## src/rtl/id_ex_stage_if.sv

```systemverilog
// id_ex_stage_if: bundle between decode, hazard unit, downstream stages and the ID/EX pipeline register
//   in_*            decoded instruction presented by decode
//   stall, flush    hazard unit controls
//   exmem_*, memwb_* downstream write-back candidates for forwarding
//   OPCODE, a, b    forwarded operands and opcode to the ALU
//   out_rd_addr, out_wen, out_valid  latched destination, qualified write enable, slot valid
interface id_ex_stage_if #(
  parameter int N  = 16,
  parameter int AW = 3
);
  logic          in_valid;
  logic [2:0]    in_opcode;
  logic [N-1:0]  in_rs_data;
  logic [N-1:0]  in_rt_data;
  logic [AW-1:0] in_rs_addr;
  logic [AW-1:0] in_rt_addr;
  logic [AW-1:0] in_rd_addr;
  logic          in_wen;
  logic          stall;
  logic          flush;
  logic          exmem_wen;
  logic          memwb_wen;
  logic [AW-1:0] exmem_addr;
  logic [AW-1:0] memwb_addr;
  logic [N-1:0]  exmem_data;
  logic [N-1:0]  memwb_data;
  logic [2:0]    OPCODE;
  logic [N-1:0]  a;
  logic [N-1:0]  b;
  logic [AW-1:0] out_rd_addr;
  logic          out_wen;
  logic          out_valid;

  modport master (
    output in_valid, in_opcode, in_rs_data, in_rt_data, in_rs_addr, in_rt_addr, in_rd_addr, in_wen,
    output stall, flush, exmem_wen, memwb_wen, exmem_addr, memwb_addr, exmem_data, memwb_data,
    input  OPCODE, a, b, out_rd_addr, out_wen, out_valid
  );

  modport slave (
    input  in_valid, in_opcode, in_rs_data, in_rt_data, in_rs_addr, in_rt_addr, in_rd_addr, in_wen,
    input  stall, flush, exmem_wen, memwb_wen, exmem_addr, memwb_addr, exmem_data, memwb_data,
    output OPCODE, a, b, out_rd_addr, out_wen, out_valid
  );
endinterface

```

## src/rtl/id_ex_stage.sv

```systemverilog
// id_ex_stage: ID/EX pipeline register with EX/MEM and MEM/WB operand forwarding
//   clk    rising-edge clock
//   rst_n  synchronous active-low reset, clears the whole slot
//   bus    id_ex_stage_if slave: decode inputs, hazard controls, forwarding sources, ALU-facing outputs
module id_ex_stage #(
  parameter int N  = 16,
  parameter int AW = 3
) (
  input logic          clk,
  input logic          rst_n,
  id_ex_stage_if.slave bus
);
  logic [2:0]    opcodeQ;
  logic [N-1:0]  rsDataQ;
  logic [N-1:0]  rtDataQ;
  logic [AW-1:0] rsAddrQ;
  logic [AW-1:0] rtAddrQ;
  logic [AW-1:0] rdAddrQ;
  logic          wenQ;
  logic          validQ;
  logic [N-1:0]  fwdA;
  logic [N-1:0]  fwdB;
  // EX/MEM is checked first so the youngest producer wins; r0 and bubbles never forward
  always_comb begin
    fwdA = (validQ && rsAddrQ != '0 && bus.exmem_wen && bus.exmem_addr == rsAddrQ) ? bus.exmem_data :
           (validQ && rsAddrQ != '0 && bus.memwb_wen && bus.memwb_addr == rsAddrQ) ? bus.memwb_data : rsDataQ;
    fwdB = (validQ && rtAddrQ != '0 && bus.exmem_wen && bus.exmem_addr == rtAddrQ) ? bus.exmem_data :
           (validQ && rtAddrQ != '0 && bus.memwb_wen && bus.memwb_addr == rtAddrQ) ? bus.memwb_data : rtDataQ;
  end
  // While stalled the operand registers re-capture the forwarded values so a
  // producer retiring during the stall does not take its result with it
  always_ff @(posedge clk) begin
    if (!rst_n || bus.flush) begin
      opcodeQ <= '0;
      rsDataQ <= '0;
      rtDataQ <= '0;
      rsAddrQ <= '0;
      rtAddrQ <= '0;
      rdAddrQ <= '0;
      wenQ    <= 1'b0;
      validQ  <= 1'b0;
    end else if (bus.stall) begin
      rsDataQ <= fwdA;
      rtDataQ <= fwdB;
    end else begin
      opcodeQ <= bus.in_opcode;
      rsDataQ <= bus.in_rs_data;
      rtDataQ <= bus.in_rt_data;
      rsAddrQ <= bus.in_rs_addr;
      rtAddrQ <= bus.in_rt_addr;
      rdAddrQ <= bus.in_rd_addr;
      wenQ    <= bus.in_wen;
      validQ  <= bus.in_valid;
    end
  end
  assign bus.OPCODE      = opcodeQ;
  assign bus.a           = fwdA;
  assign bus.b           = fwdB;
  assign bus.out_rd_addr = rdAddrQ;
  assign bus.out_wen     = wenQ & validQ;
  assign bus.out_valid   = validQ;
endmodule

```

## src/flat_wrapper.sv

```systemverilog
// flat-port wrapper written by rule: the top's interface ports become plain ports
module id_ex_stage_flat 
#(
  parameter int N  = 16,
  parameter int AW = 3
)
  (clk, rst_n, bus_in_valid, bus_in_opcode, bus_in_rs_data, bus_in_rt_data, bus_in_rs_addr, bus_in_rt_addr, bus_in_rd_addr, bus_in_wen, bus_stall, bus_flush, bus_exmem_wen, bus_memwb_wen, bus_exmem_addr, bus_memwb_addr, bus_exmem_data, bus_memwb_data, bus_OPCODE, bus_a, bus_b, bus_out_rd_addr, bus_out_wen, bus_out_valid);
  id_ex_stage_if #(.N(N), .AW(AW)) bus_i ();
  input logic clk;
  input logic rst_n;
  input wire logic [$bits(bus_i.in_valid)-1:0] bus_in_valid;
  input wire logic [$bits(bus_i.in_opcode)-1:0] bus_in_opcode;
  input wire logic [$bits(bus_i.in_rs_data)-1:0] bus_in_rs_data;
  input wire logic [$bits(bus_i.in_rt_data)-1:0] bus_in_rt_data;
  input wire logic [$bits(bus_i.in_rs_addr)-1:0] bus_in_rs_addr;
  input wire logic [$bits(bus_i.in_rt_addr)-1:0] bus_in_rt_addr;
  input wire logic [$bits(bus_i.in_rd_addr)-1:0] bus_in_rd_addr;
  input wire logic [$bits(bus_i.in_wen)-1:0] bus_in_wen;
  input wire logic [$bits(bus_i.stall)-1:0] bus_stall;
  input wire logic [$bits(bus_i.flush)-1:0] bus_flush;
  input wire logic [$bits(bus_i.exmem_wen)-1:0] bus_exmem_wen;
  input wire logic [$bits(bus_i.memwb_wen)-1:0] bus_memwb_wen;
  input wire logic [$bits(bus_i.exmem_addr)-1:0] bus_exmem_addr;
  input wire logic [$bits(bus_i.memwb_addr)-1:0] bus_memwb_addr;
  input wire logic [$bits(bus_i.exmem_data)-1:0] bus_exmem_data;
  input wire logic [$bits(bus_i.memwb_data)-1:0] bus_memwb_data;
  output wire logic [$bits(bus_i.OPCODE)-1:0] bus_OPCODE;
  output wire logic [$bits(bus_i.a)-1:0] bus_a;
  output wire logic [$bits(bus_i.b)-1:0] bus_b;
  output wire logic [$bits(bus_i.out_rd_addr)-1:0] bus_out_rd_addr;
  output wire logic [$bits(bus_i.out_wen)-1:0] bus_out_wen;
  output wire logic [$bits(bus_i.out_valid)-1:0] bus_out_valid;
  assign bus_i.in_valid = bus_in_valid;
  assign bus_i.in_opcode = bus_in_opcode;
  assign bus_i.in_rs_data = bus_in_rs_data;
  assign bus_i.in_rt_data = bus_in_rt_data;
  assign bus_i.in_rs_addr = bus_in_rs_addr;
  assign bus_i.in_rt_addr = bus_in_rt_addr;
  assign bus_i.in_rd_addr = bus_in_rd_addr;
  assign bus_i.in_wen = bus_in_wen;
  assign bus_i.stall = bus_stall;
  assign bus_i.flush = bus_flush;
  assign bus_i.exmem_wen = bus_exmem_wen;
  assign bus_i.memwb_wen = bus_memwb_wen;
  assign bus_i.exmem_addr = bus_exmem_addr;
  assign bus_i.memwb_addr = bus_memwb_addr;
  assign bus_i.exmem_data = bus_exmem_data;
  assign bus_i.memwb_data = bus_memwb_data;
  assign bus_OPCODE = bus_i.OPCODE;
  assign bus_a = bus_i.a;
  assign bus_b = bus_i.b;
  assign bus_out_rd_addr = bus_i.out_rd_addr;
  assign bus_out_wen = bus_i.out_wen;
  assign bus_out_valid = bus_i.out_valid;
  id_ex_stage #(.N(N), .AW(AW)) u_core (.clk(clk), .rst_n(rst_n), .bus(bus_i));
endmodule
```

## config.mk

```make
export PLATFORM = ihp-sg13g2
export DESIGN_NAME = id_ex_stage_flat
export DESIGN_NICKNAME = d
export VERILOG_FILES = /design/src/rtl/id_ex_stage_if.sv /design/src/rtl/id_ex_stage.sv /design/src/flat_wrapper.sv
export SDC_FILE = /design/constraint.sdc
export NUM_CORES = 1
export LEC_CHECK = 0
export ABC_CLOCK_PERIOD_IN_PS = 1600
export BUFFER_PORTS_ARGS = -buffer_cell sg13g2_buf_2
export CORE_AREA = 20 20 129 132
export CTS_CLUSTER_DIAMETER = 50
export DETAILED_ROUTE_END_ITERATION = 6
export DIE_AREA = 0 0 149 152
export MAX_ROUTING_LAYER = Metal4
export PLACE_DENSITY_LB_ADDON = 0.3
export SLEW_MARGIN = 25
export SYNTH_ARGS = -nofsm -noshare
export SYNTH_HDL_FRONTEND = slang
export SYNTH_SLANG_ARGS = --single-unit
```

## constraint.sdc

```tcl
create_clock -name clk -period 1.6 [get_ports clk]
set_clock_uncertainty 0.15 [all_clocks]
set_input_delay 0.48 -clock clk [delete_from_list [all_inputs] [get_ports clk]]
set_output_delay 0.48 -clock clk [all_outputs]
set_load 0.01 [all_outputs]
```

==> results of run 1 <==
## power by group through the flow
stage	registers [mW]	clock network, mW	logic, mW
finish	1.61	0.474	0.380
CTS	1.60	0.481	0.367
detailed placement	1.63	0	0.320
global route	1.61	0.519	0.415
floorplan	1.62	0	0.151
global placement	1.62	0	0.311
## cell families (layout without fill, tap and decap cells)
kind of cell              Yosys count  count (layout)  synth area share [%]
other                               1              46                 0.136
DFF                                46              46                  42.2
AOI/OAI and AO/OA                 172             172                  30.5
buffers and inverters              54             304                  9.35
xor gates and xnor gates           12              12                  3.26
and+or+nand+nor                    99              99                  14.6
## critical path, delay by kind of cell
kind            cells  cell delay (ps)
simple gates        2              360
compound gates      2              140
buf+inv             5              430
xor+xnor            1              100
## final cells by class
type	instances	area (µm²)	share of cell area [%]
Multi-Input combinational cell	283	2700	32.3
Tie cell	46	334	3.99
Clock inverter	2	10.9	0.130
Inverter	19	103	1.24
Timing Repair Buffer	274	2820	33.7
Sequential cell	46	2260	27.0
Clock buffer	9	131	1.56
## cells in the final DEF (no fill, tap or decap)
cell | synthesis | final
dfrbpq_1 | 46 | 43
dfrbpq_2 | 0 | 3
o21ai_1 | 94 | 94
or2_2 | 0 | 1
buf_16 | 0 | 5
tiehi | 1 | 46
buf_4 | 8 | 26
buf_1 | 13 | 94
nor2_1 | 2 | 2
inv_1 | 19 | 21
nand4_1 | 4 | 4
a22oi_1 | 30 | 30
xnor2_1 | 12 | 12
or2_1 | 4 | 3
nand3_1 | 2 | 2
nor2_2 | 2 | 2
a21oi_2 | 0 | 23
buf_2 | 10 | 142
nand2b_1 | 1 | 1
and2_1 | 3 | 3
and3_1 | 1 | 1
or3_1 | 1 | 1
buf_8 | 4 | 16
or3_2 | 1 | 1
a21oi_1 | 46 | 23
nand2_1 | 78 | 78
a221oi_1 | 2 | 2
## stage by stage
stage / std cells / area [µm²] / setup TNS [ps] / hold slack (ps)
3_3_place_gp: 623 / 7510 / -11960 / 136
6_report: 679 / 8360 / -15800 / 156
5_1_grt: 679 / 8360 / -18600 / 180
3_5_place_dp: 623 / 7510 / -14640 / 144
4_1_cts: 708 / 8460 / -14690 / 158
2_1_floorplan: 429 / 5840 / -5060 / 127
## sequential cells by signal, summed over array words and instances, names as in the netlist
signal,count
u_core.wenQ,1
u_core.rsDataQ,16
u_core.bus.out_valid,1
u_core.rtDataQ,16
u_core.rsAddrQ,3
u_core.bus.out_rd_addr,3
u_core.rtAddrQ,3
u_core.bus.OPCODE,3
## worst min path at each step
stage | from | end | slack [ps] | cells after the start
2_1_floorplan | u_core.wenQ | u_core.wenQ | 130 | 2
3_3_place_gp | u_core.wenQ | u_core.wenQ | 140 | 2
3_5_place_dp | u_core.wenQ | u_core.wenQ | 140 | 2
4_1_cts | u_core.wenQ | u_core.wenQ | 160 | 2
5_1_grt | u_core.bus.out_rd_addr[1] | u_core.bus.out_rd_addr[1] | 180 | 2
6_report | u_core.bus.OPCODE[2] | u_core.bus.OPCODE[2] | 160 | 2
## routing by layer
layer,up-vias,GRT usage [%]
Metal5,-,-
Metal4,0,0.438
Metal2,1677,27.7
Metal3,182,15.3
Metal1,1912,-
## repair_timing
| action | CTS | global route |
|---|---|---|
| setup buffers | 76 | 18 |
| pin swaps | 31 | 34 |
| setup endpoints to repair | 32 | 41 |
| resized for setup | 26 | 20 |
| gates cloned | 0 | 0 |
| hold endpoints to repair | 0 | 0 |
| hold buffers | 0 | 0 |
==> impl_metrics.json, run 1 <==
{
  "status": "complete, but fails checks",
  "violations": "negative setup slack",
  "sw_frac_of_total_pct": 18.8,
  "antenna_cells": 0,
  "hold_viol_final": 0,
  "ys_seq_area_share_pct": 42.2,
  "grt_start_max_net_pins": 9,
  "gr-usage-all-layers_pct": 14.5,
  "final_net_count": 769,
  "fillers": 578,
  "ir_drop_uv": 6230,
  "cts_buffers": 9,
  "cts_tree": "built",
  "cts.sinks": 46,
  "start_util_pct": 46.5,
  "dieArea_um2": 22600,
  "slew_violations": 0,
  "drive_gt1_share_pct": 32.3,
  "synth_top_area_share_pct": 42.2,
  "final_core_util_pct": 72.8,
  "netlist_area_um2": 5340,
  "crit_type": "in2out",
  "clock_latency_ps": 230,
  "grt_pass1_vias": 3942,
  "power_density_nw_per_um2": 294,
  "max_freq_ghz": 0.465,
  "seqPwrFrac_pct": 65.3,
  "yosysMostFrequentCell": "o21ai_1",
  "rsz0062_at_grt": "yes",
  "vias_per_cell": 5.55,
  "pwr-share-clk_pct": 19.3,
  "fin_crit_sh_pct": 134,
  "die_h_um": 152,
  "totalWireLength_um": 17400,
  "post-place-ws_ps": -448,
  "arrival_ps": 1520,
  "drt_iter0_drc": 258,
  "worst_pin_slew_ps": 237,
  "r2r_end": "u_core.rtDataQ[13]",
  "yosysWarnings": 1,
  "wl_metal4_um": 1190,
  "grt.overflow.total": 0,
  "holdCritPathClass": "reg2reg",
  "end_kind": "primary output",
  "io_pins": 130,
  "wl_per_cell_um": 25.6,
  "slew_headroom_pct": 90.6,
  "worst_ep_required_time_ps": 970,
  "htreeDepth": 3,
  "reg2reg_from": "u_core.rtAddrQ[0]",
  "antenna_found_initial": 0,
  "drt_pass1_iterations": 4,
  "startpoint_type": "primary input",
  "place.gp.congestion": 0.689,
  "fin_total_pwr_mw": 2.46,
  "crit_path_cell_trace": "buf_16 > xnor2_1 > nand4_1 > or2_2 > buf_1 > buf_8 > a22oi_1 > buf_1 > a21oi_1 > buf_2",
  "setup_violations": 38,
  "die_x_um": 149,
  "ys.flop_type": "dfrbpq_1",
  "core_area_um2": 11500,
  "ys_seq_elements": 46,
  "cts.path.max_buffers": 2,
  "dp_hpwl_um": 13500,
  "route.vias.total": 3771,
  "portBuffers": 129,
  "num_rows": 28,
  "layout_setup_ws_ps": -549,
  "power.switching_mw": 0.462,
  "dr.max_layer_used": "Metal4",
  "maxCapViolCount": 0,
  "pwr-share-comb_pct": 15.4,
  "synth_cell_types": 23,
  "drv_fanout": 0,
  "drc_errors": 0,
  "wl_metal3_um": 7100,
  "syn2layout_area_growth_pct": 56.7,
  "crit_slowest_cell": "or2_2",
  "crit_end": "bus_b[3]",
  "min_period_ps": 2150,
  "crit_path_max_fanout": 4,
  "p_leak_nw": 253,
  "worstSetupStartpoint": "bus_memwb_addr[2]",
  "wl_metal2_um": 9090,
  "root_buffer": "buf_4",
  "yosysTopAreaCell": "dfrbpq_1",
  "netlist_instances": 384,
  "reg2reg_depth": 17,
  "p_int_mw": 2.00,
  "crit_path_frequent_cell": "buf_1",
  "ff2ff_setup_slack_ps": -440,
  "tapcell.inserted": 0,
  "avgSynthCellArea_um2": 13.9,
  "grt_pass1_wl_um": 27000,
  "yosys-top-cells-count": "o21ai_1 (94), nand2_1 (78), a21oi_1 (46), dfrbpq_1 (46), a22oi_1 (30)",
  "critPathMaxStageDelay_ps": 200,
  "synth_area_leaders": "dfrbpq_1 (42%), o21ai_1 (16%), nand2_1 (11%)",
  "ant_nets": 0,
  "clkTransAtPathRegs_ps": 40
}
(Power assumes the default switching activity.)
==> inputs of run 2 (changes only) <==
--- a/config.mk
+++ b/config.mk
@@ -11,7 +11,6 @@
 export CTS_CLUSTER_DIAMETER = 50
 export DETAILED_ROUTE_END_ITERATION = 6
 export DIE_AREA = 0 0 149 152
-export MAX_ROUTING_LAYER = Metal4
 export PLACE_DENSITY_LB_ADDON = 0.3
 export SLEW_MARGIN = 25
 export SYNTH_ARGS = -nofsm -noshare
==> run 2 against run 1 <==
Effect of this change: the flow still finishes with violations (negative setup slack); critical path depth is the same; hold slack barely moved; highest routed layer unchanged; die area stayed put; utilization unchanged; critical path type unchanged; power hardly changed.
==> impl_metrics.json, run 2 (synthesis results as in run 1) <==
{
  "htreeDepth": 3,
  "slew_violations": 0,
  "design_area_um2": 8360,
  "reg.largest.list": "u_core.rsDataQ (16), u_core.rtDataQ (16)",
  "cts.path.max_buffers": 2,
  "core_area_um2": 11500,
  "tapcell.inserted": 0,
  "pwr-share-comb_pct": 15.5,
  "antenna_cells": 0,
  "ir_drop_uv": 6240,
  "slew_headroom_pct": 90.9,
  "wl_metal4_um": 1050,
  "root_buffer": "buf_4",
  "clock_latency_ps": 230,
  "final_net_count": 769,
  "maxCapViolCount": 0,
  "p_leak_nw": 253,
  "ant_nets": 0,
  "crit_path_frequent_cell": "buf_1",
  "drt_iter0_drc": 225,
  "cp.depth": 10,
  "gr-usage-all-layers_pct": 10.5,
  "grt_pass1_vias": 3913,
  "cts_hold_buf": 0,
  "fin_total_pwr_mw": 2.46,
  "dieArea_um2": 22600,
  "critPathMaxStageDelay_ps": 200,
  "crit_end": "bus_b[3]",
  "wl_metal3_um": 7140,
  "hold_viol_final": 0,
  "die_x_um": 149,
  "drc_errors": 0,
  "seqPwrFrac_pct": 65.3,
  "crit_buf_inv": 5,
  "worstSetupStartpoint": "bus_memwb_addr[2]",
  "crit_slowest_cell": "or2_2",
  "dpl_cell_area_um2": 7510,
  "cts_buffers": 9,
  "sw_frac_of_total_pct": 18.8,
  "wl_per_cell_um": 25.7,
  "portBuffers": 129,
  "cp_top_family": "buffers and inverters",
  "clkTransAtPathRegs_ps": 50,
  "holdCritPathClass": "reg2reg",
  "final_common_cell": "buf_2",
  "max_freq_ghz": 0.466,
  "num_rows": 28,
  "fin_crit_sh_pct": 134,
  "reg2reg_depth": 17,
  "crit_type": "in2out",
  "vias_per_cell": 5.55,
  "ff2ff_setup_slack_ps": -430,
  "grt.overflow.total": 0,
  "min_period_ps": 2150,
  "crit_path_max_fanout": 4,
  "holdWs_ps": 156,
  "drive_gt1_share_pct": 32.3,
  "antenna_found_initial": 0,
  "power.switching_mw": 0.462,
  "power_density_nw_per_um2": 294,
  "drt_pass1_iterations": 4,
  "p_int_mw": 2.00,
  "layout_setup_ws_ps": -548,
  "grt_start_max_net_pins": 9,
  "start_util_pct": 46.5,
  "io_pins": 130,
  "drv_fanout": 0,
  "violations": "negative setup slack",
  "place.gp.congestion": 0.553,
  "end_kind": "primary output",
  "totalWireLength_um": 17400,
  "startpoint_type": "primary input",
  "pwr-share-clk_pct": 19.2,
  "mostFrequentLayoutCells": "buf_2 (142), o21ai_1 (94), buf_1 (94)",
  "die_h_um": 152,
  "rsz0062_at_grt": "yes",
  "fillers": 578,
  "r2r_end": "u_core.rtDataQ[13]",
  "setup_violations": 37,
  "route.vias.total": 3768,
  "tns_ps": -15870,
  "arrival_ps": 1520,
  "status": "complete, but fails checks",
  "worst_ep_required_time_ps": 970,
  "wl_metal2_um": 9250,
  "cts.sinks": 46,
  "syn2layout_area_growth_pct": 56.7,
  "grt_pass1_wl_um": 26900,
  "crit_path_cell_trace": "buf_16 > xnor2_1 > nand4_1 > or2_2 > buf_1 > buf_8 > a22oi_1 > buf_1 > a21oi_1 > buf_2",
  "cts_tree": "built",
  "dp_hpwl_um": 13500,
  "reg2reg_from": "u_core.rtAddrQ[0]",
  "worst_pin_slew_ps": 228
}
## run 2: cell counts in the layout (fill, tap and decap cells not counted)
No cell type changed its count.
## run 2: what timing repair did
| item | in CTS | in global routing |
|---|---|---|
| pin swaps | 31 | 34 |
| setup endpoints to repair | 32 | 41 |
| setup buffers | 76 | 18 |
| resized for setup | 26 | 20 |
## run 2: per-stage QoR
step,worst slack [ps],std cells,util (%)
after global placement,-401,623,65.4
after floorplan,-184,429,-
final,-548,679,72.8
after CTS,-446,708,73.7
after detailed placement,-448,623,65.4
after global routing,-605,679,72.8
## run 2: cell type report
type                    instances  area, µm²  area share (%)
repair buffers                274       2820            33.7
multi-input cells             283       2700            32.3
flip-flops and latches         46       2260            27.0
tie cells                      46        334            3.99
clock buffers                   9        131            1.56
inverters                      19        103            1.24
clock inverters                 2       10.9           0.130
## run 2: per-layer routing
layer   vias to the layer above  GRT usage (%)  part of all wire (%)
Metal1                     1913              -                     -
Metal2                     1687           27.6                    53
Metal4                        0          0.438                   6.0
Metal3                      168           15.3                    41
Metal5                        -              0                     0
## run 2: worst min-delay path by stage
| stage | to | start | cells past startpoint | slack (ps) |
|---|---|---|---|---|
| floorplan | u_core.wenQ | u_core.wenQ | 2 | 130 |
| CTS | u_core.wenQ | u_core.wenQ | 2 | 160 |
| global placement | u_core.wenQ | u_core.wenQ | 2 | 140 |
| detailed placement | u_core.wenQ | u_core.wenQ | 2 | 140 |
| global route | u_core.bus.out_rd_addr[1] | u_core.bus.out_rd_addr[1] | 2 | 180 |
| finish | u_core.bus.OPCODE[2] | u_core.bus.OPCODE[2] | 2 | 160 |
## run 2: power groups by stage
| stage | combinational, mW | sequential [mW] | clock (mW) |
|---|---|---|---|
| finish | 0.380 | 1.61 | 0.473 |
| global route | 0.415 | 1.61 | 0.518 |
| CTS | 0.367 | 1.60 | 0.481 |
| detailed placement | 0.320 | 1.63 | 0 |
| global placement | 0.311 | 1.62 | 0 |
| floorplan | 0.151 | 1.62 | 0 |
## run 2: worst register-to-register path, stage delays in order, from the launching register on
cell,delay (ps)
dfrbpq_1,240
xnor2_1,130
nand3_1,150
buf_2,150
o21ai_1,130
a22oi_1,110
buf_1,90
buf_1,80
buf_1,70
buf_1,70
buf_1,60
buf_1,60
buf_1,60
buf_1,70
buf_1,70
buf_1,60
buf_1,60
o21ai_1,80
==> inputs of run 3 (changes only) <==
--- a/config.mk
+++ b/config.mk
@@ -7,10 +7,10 @@
 export LEC_CHECK = 0
 export ABC_CLOCK_PERIOD_IN_PS = 1600
 export BUFFER_PORTS_ARGS = -buffer_cell sg13g2_buf_2
-export CORE_AREA = 20 20 129 132
+export CORE_AREA = 17 17 126 129
 export CTS_CLUSTER_DIAMETER = 50
 export DETAILED_ROUTE_END_ITERATION = 6
-export DIE_AREA = 0 0 149 152
+export DIE_AREA = 0 0 143 146
 export PLACE_DENSITY_LB_ADDON = 0.3
 export SLEW_MARGIN = 25
 export SYNTH_ARGS = -nofsm -noshare
==> run 3 against run 2 <==
Effect of this change: the flow still finishes with violations (negative setup slack); register-to-register slack improved by 70 ps; critical path depth did not move; non-clock buffer count rose by 7; largest cell class unchanged; die area fell by 7.8%; hold slack got worse by 3.9 ps; critical endpoint unchanged; combinational power rose by 1%; utilization fell by 1.4 points; sequential power barely moved.
==> impl_metrics.json, run 3 (synthesis results as in run 1) <==
{
  "clkTransAtPathRegs_ps": 40,
  "holdCritPathClass": "reg2reg",
  "arrival_ps": 1520,
  "multi_input_area_um2": 2710,
  "io_pins": 130,
  "power.switching_mw": 0.459,
  "drive_gt1_share_pct": 32.7,
  "dieArea_um2": 20900,
  "wl_metal3_um": 6720,
  "totalWireLength_um": 17100,
  "slew_headroom_pct": 92.6,
  "grt_start_max_net_pins": 9,
  "pwr-share-clk_pct": 19.1,
  "cts_buffers": 9,
  "wl_metal4_um": 1350,
  "final_net_count": 776,
  "num_rows": 29,
  "crit_slowest_cell": "or2_1",
  "crit_path_max_fanout": 7,
  "ir_drop_uv": 4000,
  "grt_pass1_vias": 3980,
  "worst_ep_required_time_ps": 970,
  "end_kind": "primary output",
  "syn2layout_area_growth_pct": 59.2,
  "maxCapViolCount": 0,
  "root_buffer": "buf_4",
  "startpoint_type": "primary input",
  "crit_path_cell_trace": "buf_16 > xnor2_1 > buf_1 > nand4_1 > or2_1 > buf_2 > buf_8 > a22oi_1 > a21oi_2 > buf_2",
  "power_density_nw_per_um2": 289,
  "reg.largest.list": "u_core.rsDataQ (16), u_core.rtDataQ (16)",
  "crit_type": "in2out",
  "antenna_cells": 0,
  "die_x_um": 143,
  "final_core_util_pct": 71.4,
  "vias_per_cell": 5.69,
  "route.vias.total": 3900,
  "p_int_mw": 2.00,
  "htreeDepth": 3,
  "drt_pass1_iterations": 4,
  "cts.sinks": 46,
  "min_period_ps": 2150,
  "status": "complete, but fails checks",
  "cts.path.max_buffers": 2,
  "setup_violations": 38,
  "seqPwrFrac_pct": 65.3,
  "portBuffers": 129,
  "fin_crit_sh_pct": 135,
  "gr-usage-all-layers_pct": 10.9,
  "violations": "negative setup slack",
  "die_h_um": 146,
  "max_freq_ghz": 0.464,
  "wl_per_cell_um": 25.0,
  "grt.overflow.total": 0,
  "drt_iter0_drc": 327,
  "critPathMaxStageDelay_ps": 160,
  "fillers": 591,
  "clock_latency_ps": 230,
  "core_area_um2": 11900,
  "hold_viol_final": 0,
  "sw_frac_of_total_pct": 18.7,
  "wl_metal2_um": 9050,
  "antenna_found_initial": 0,
  "ant_nets": 0,
  "cts_hold_buf": 0,
  "mostFrequentLayoutCells": "buf_2 (141), buf_1 (97), o21ai_1 (94)",
  "rsz0062_at_grt": "yes",
  "grt_pass1_wl_um": 25900,
  "place.gp.congestion": 0.539,
  "slew_violations": 0,
  "crit_path_frequent_cell": "buf_2",
  "layout_setup_ws_ps": -554,
  "drc_errors": 0,
  "start_util_pct": 44.9,
  "drv_fanout": 0,
  "pwr-share-comb_pct": 15.6,
  "cts_tree": "built",
  "worst_pin_slew_ps": 185,
  "tapcell.inserted": 0,
  "p_leak_nw": 276,
  "dp_hpwl_um": 12800,
  "regArea_um2": 2260,
  "post-place-ws_ps": -387,
  "final_common_cell": "buf_2"
}
-- run 3: cell types whose count changed in the layout (fill, tap and decap cells not counted) --
cell     before  now
buf_8        16   27
or2_1         3    4
or2_2         1    0
buf_2       142  141
buf_4        26   22
buf_16        5    3
buf_1        94   97
a21oi_1      23   21
a21oi_2      23   25
-- run 3: cell type report --
type / instances / share of cell area (%)
repair buffers: 281 / 34.7
multi-input cells: 283 / 31.9
flip-flops and latches: 46 / 26.6
tie cells: 46 / 3.93
clock buffers: 9 / 1.54
inverters: 19 / 1.22
clock inverters: 2 / 0.128
-- run 3: stage by stage --
stage / area (µm²) / std cells / setup TNS (ps) / hold slack, ps / power [mW]
CTS: 8440 / 699 / -12450 / 156 / 2.45
global placement: 7540 / 620 / -11480 / 137 / 1.94
global route: 8500 / 686 / -19220 / 176 / 2.55
floorplan: 5840 / 429 / -5060 / 127 / 1.77
finish: 8500 / 686 / -15950 / 152 / 2.46
detailed placement: 7540 / 620 / -12220 / 142 / 1.95
-- run 3: timing repair --
| item | 4_1_cts | 5_1_grt |
|---|---|---|
| setup endpoints to repair | 32 | 41 |
| pin swaps | 33 | 45 |
| cloned | 0 | 0 |
| setup buffers | 68 | 29 |
| resized for setup | 20 | 29 |
-- run 3: path summary, 6_finish.rpt --
kind                           from                 to  slack (ps)  cells past startpoint
setup / recovery  bus_memwb_addr[1]           bus_b[3]        -550                     10
hold / removal          u_core.wenQ        u_core.wenQ         150                      2
setup reg to reg  u_core.rsAddrQ[2]  u_core.rsDataQ[3]        -360                     17
hold reg to reg         u_core.wenQ        u_core.wenQ         150                      2
-- run 3: power groups by stage --
stage / logic [mW] / registers, mW / clock network (mW)
floorplan: 0.151 / 1.62 / 0
global placement: 0.314 / 1.62 / 0
detailed placement: 0.322 / 1.63 / 0
CTS: 0.368 / 1.60 / 0.479
global route: 0.419 / 1.61 / 0.522
finish: 0.384 / 1.61 / 0.468
-- run 3: critical path: cells and delay by family --
family	cells	cell delay, ps
xor+xnor	1	110
compound gates	2	210
buf+inv	5	440
simple gates	2	290
-- run 3: per-layer routing --
| layer | up-vias | track usage, % | part of all wire [%] |
|---|---|---|---|
| Metal3 | 211 | 15.4 | 39 |
| Metal4 | 0 | 0.775 | 7.9 |
| Metal2 | 1760 | 29.0 | 53 |
| Metal5 | - | 0 | 0 |
| Metal1 | 1929 | - | - |
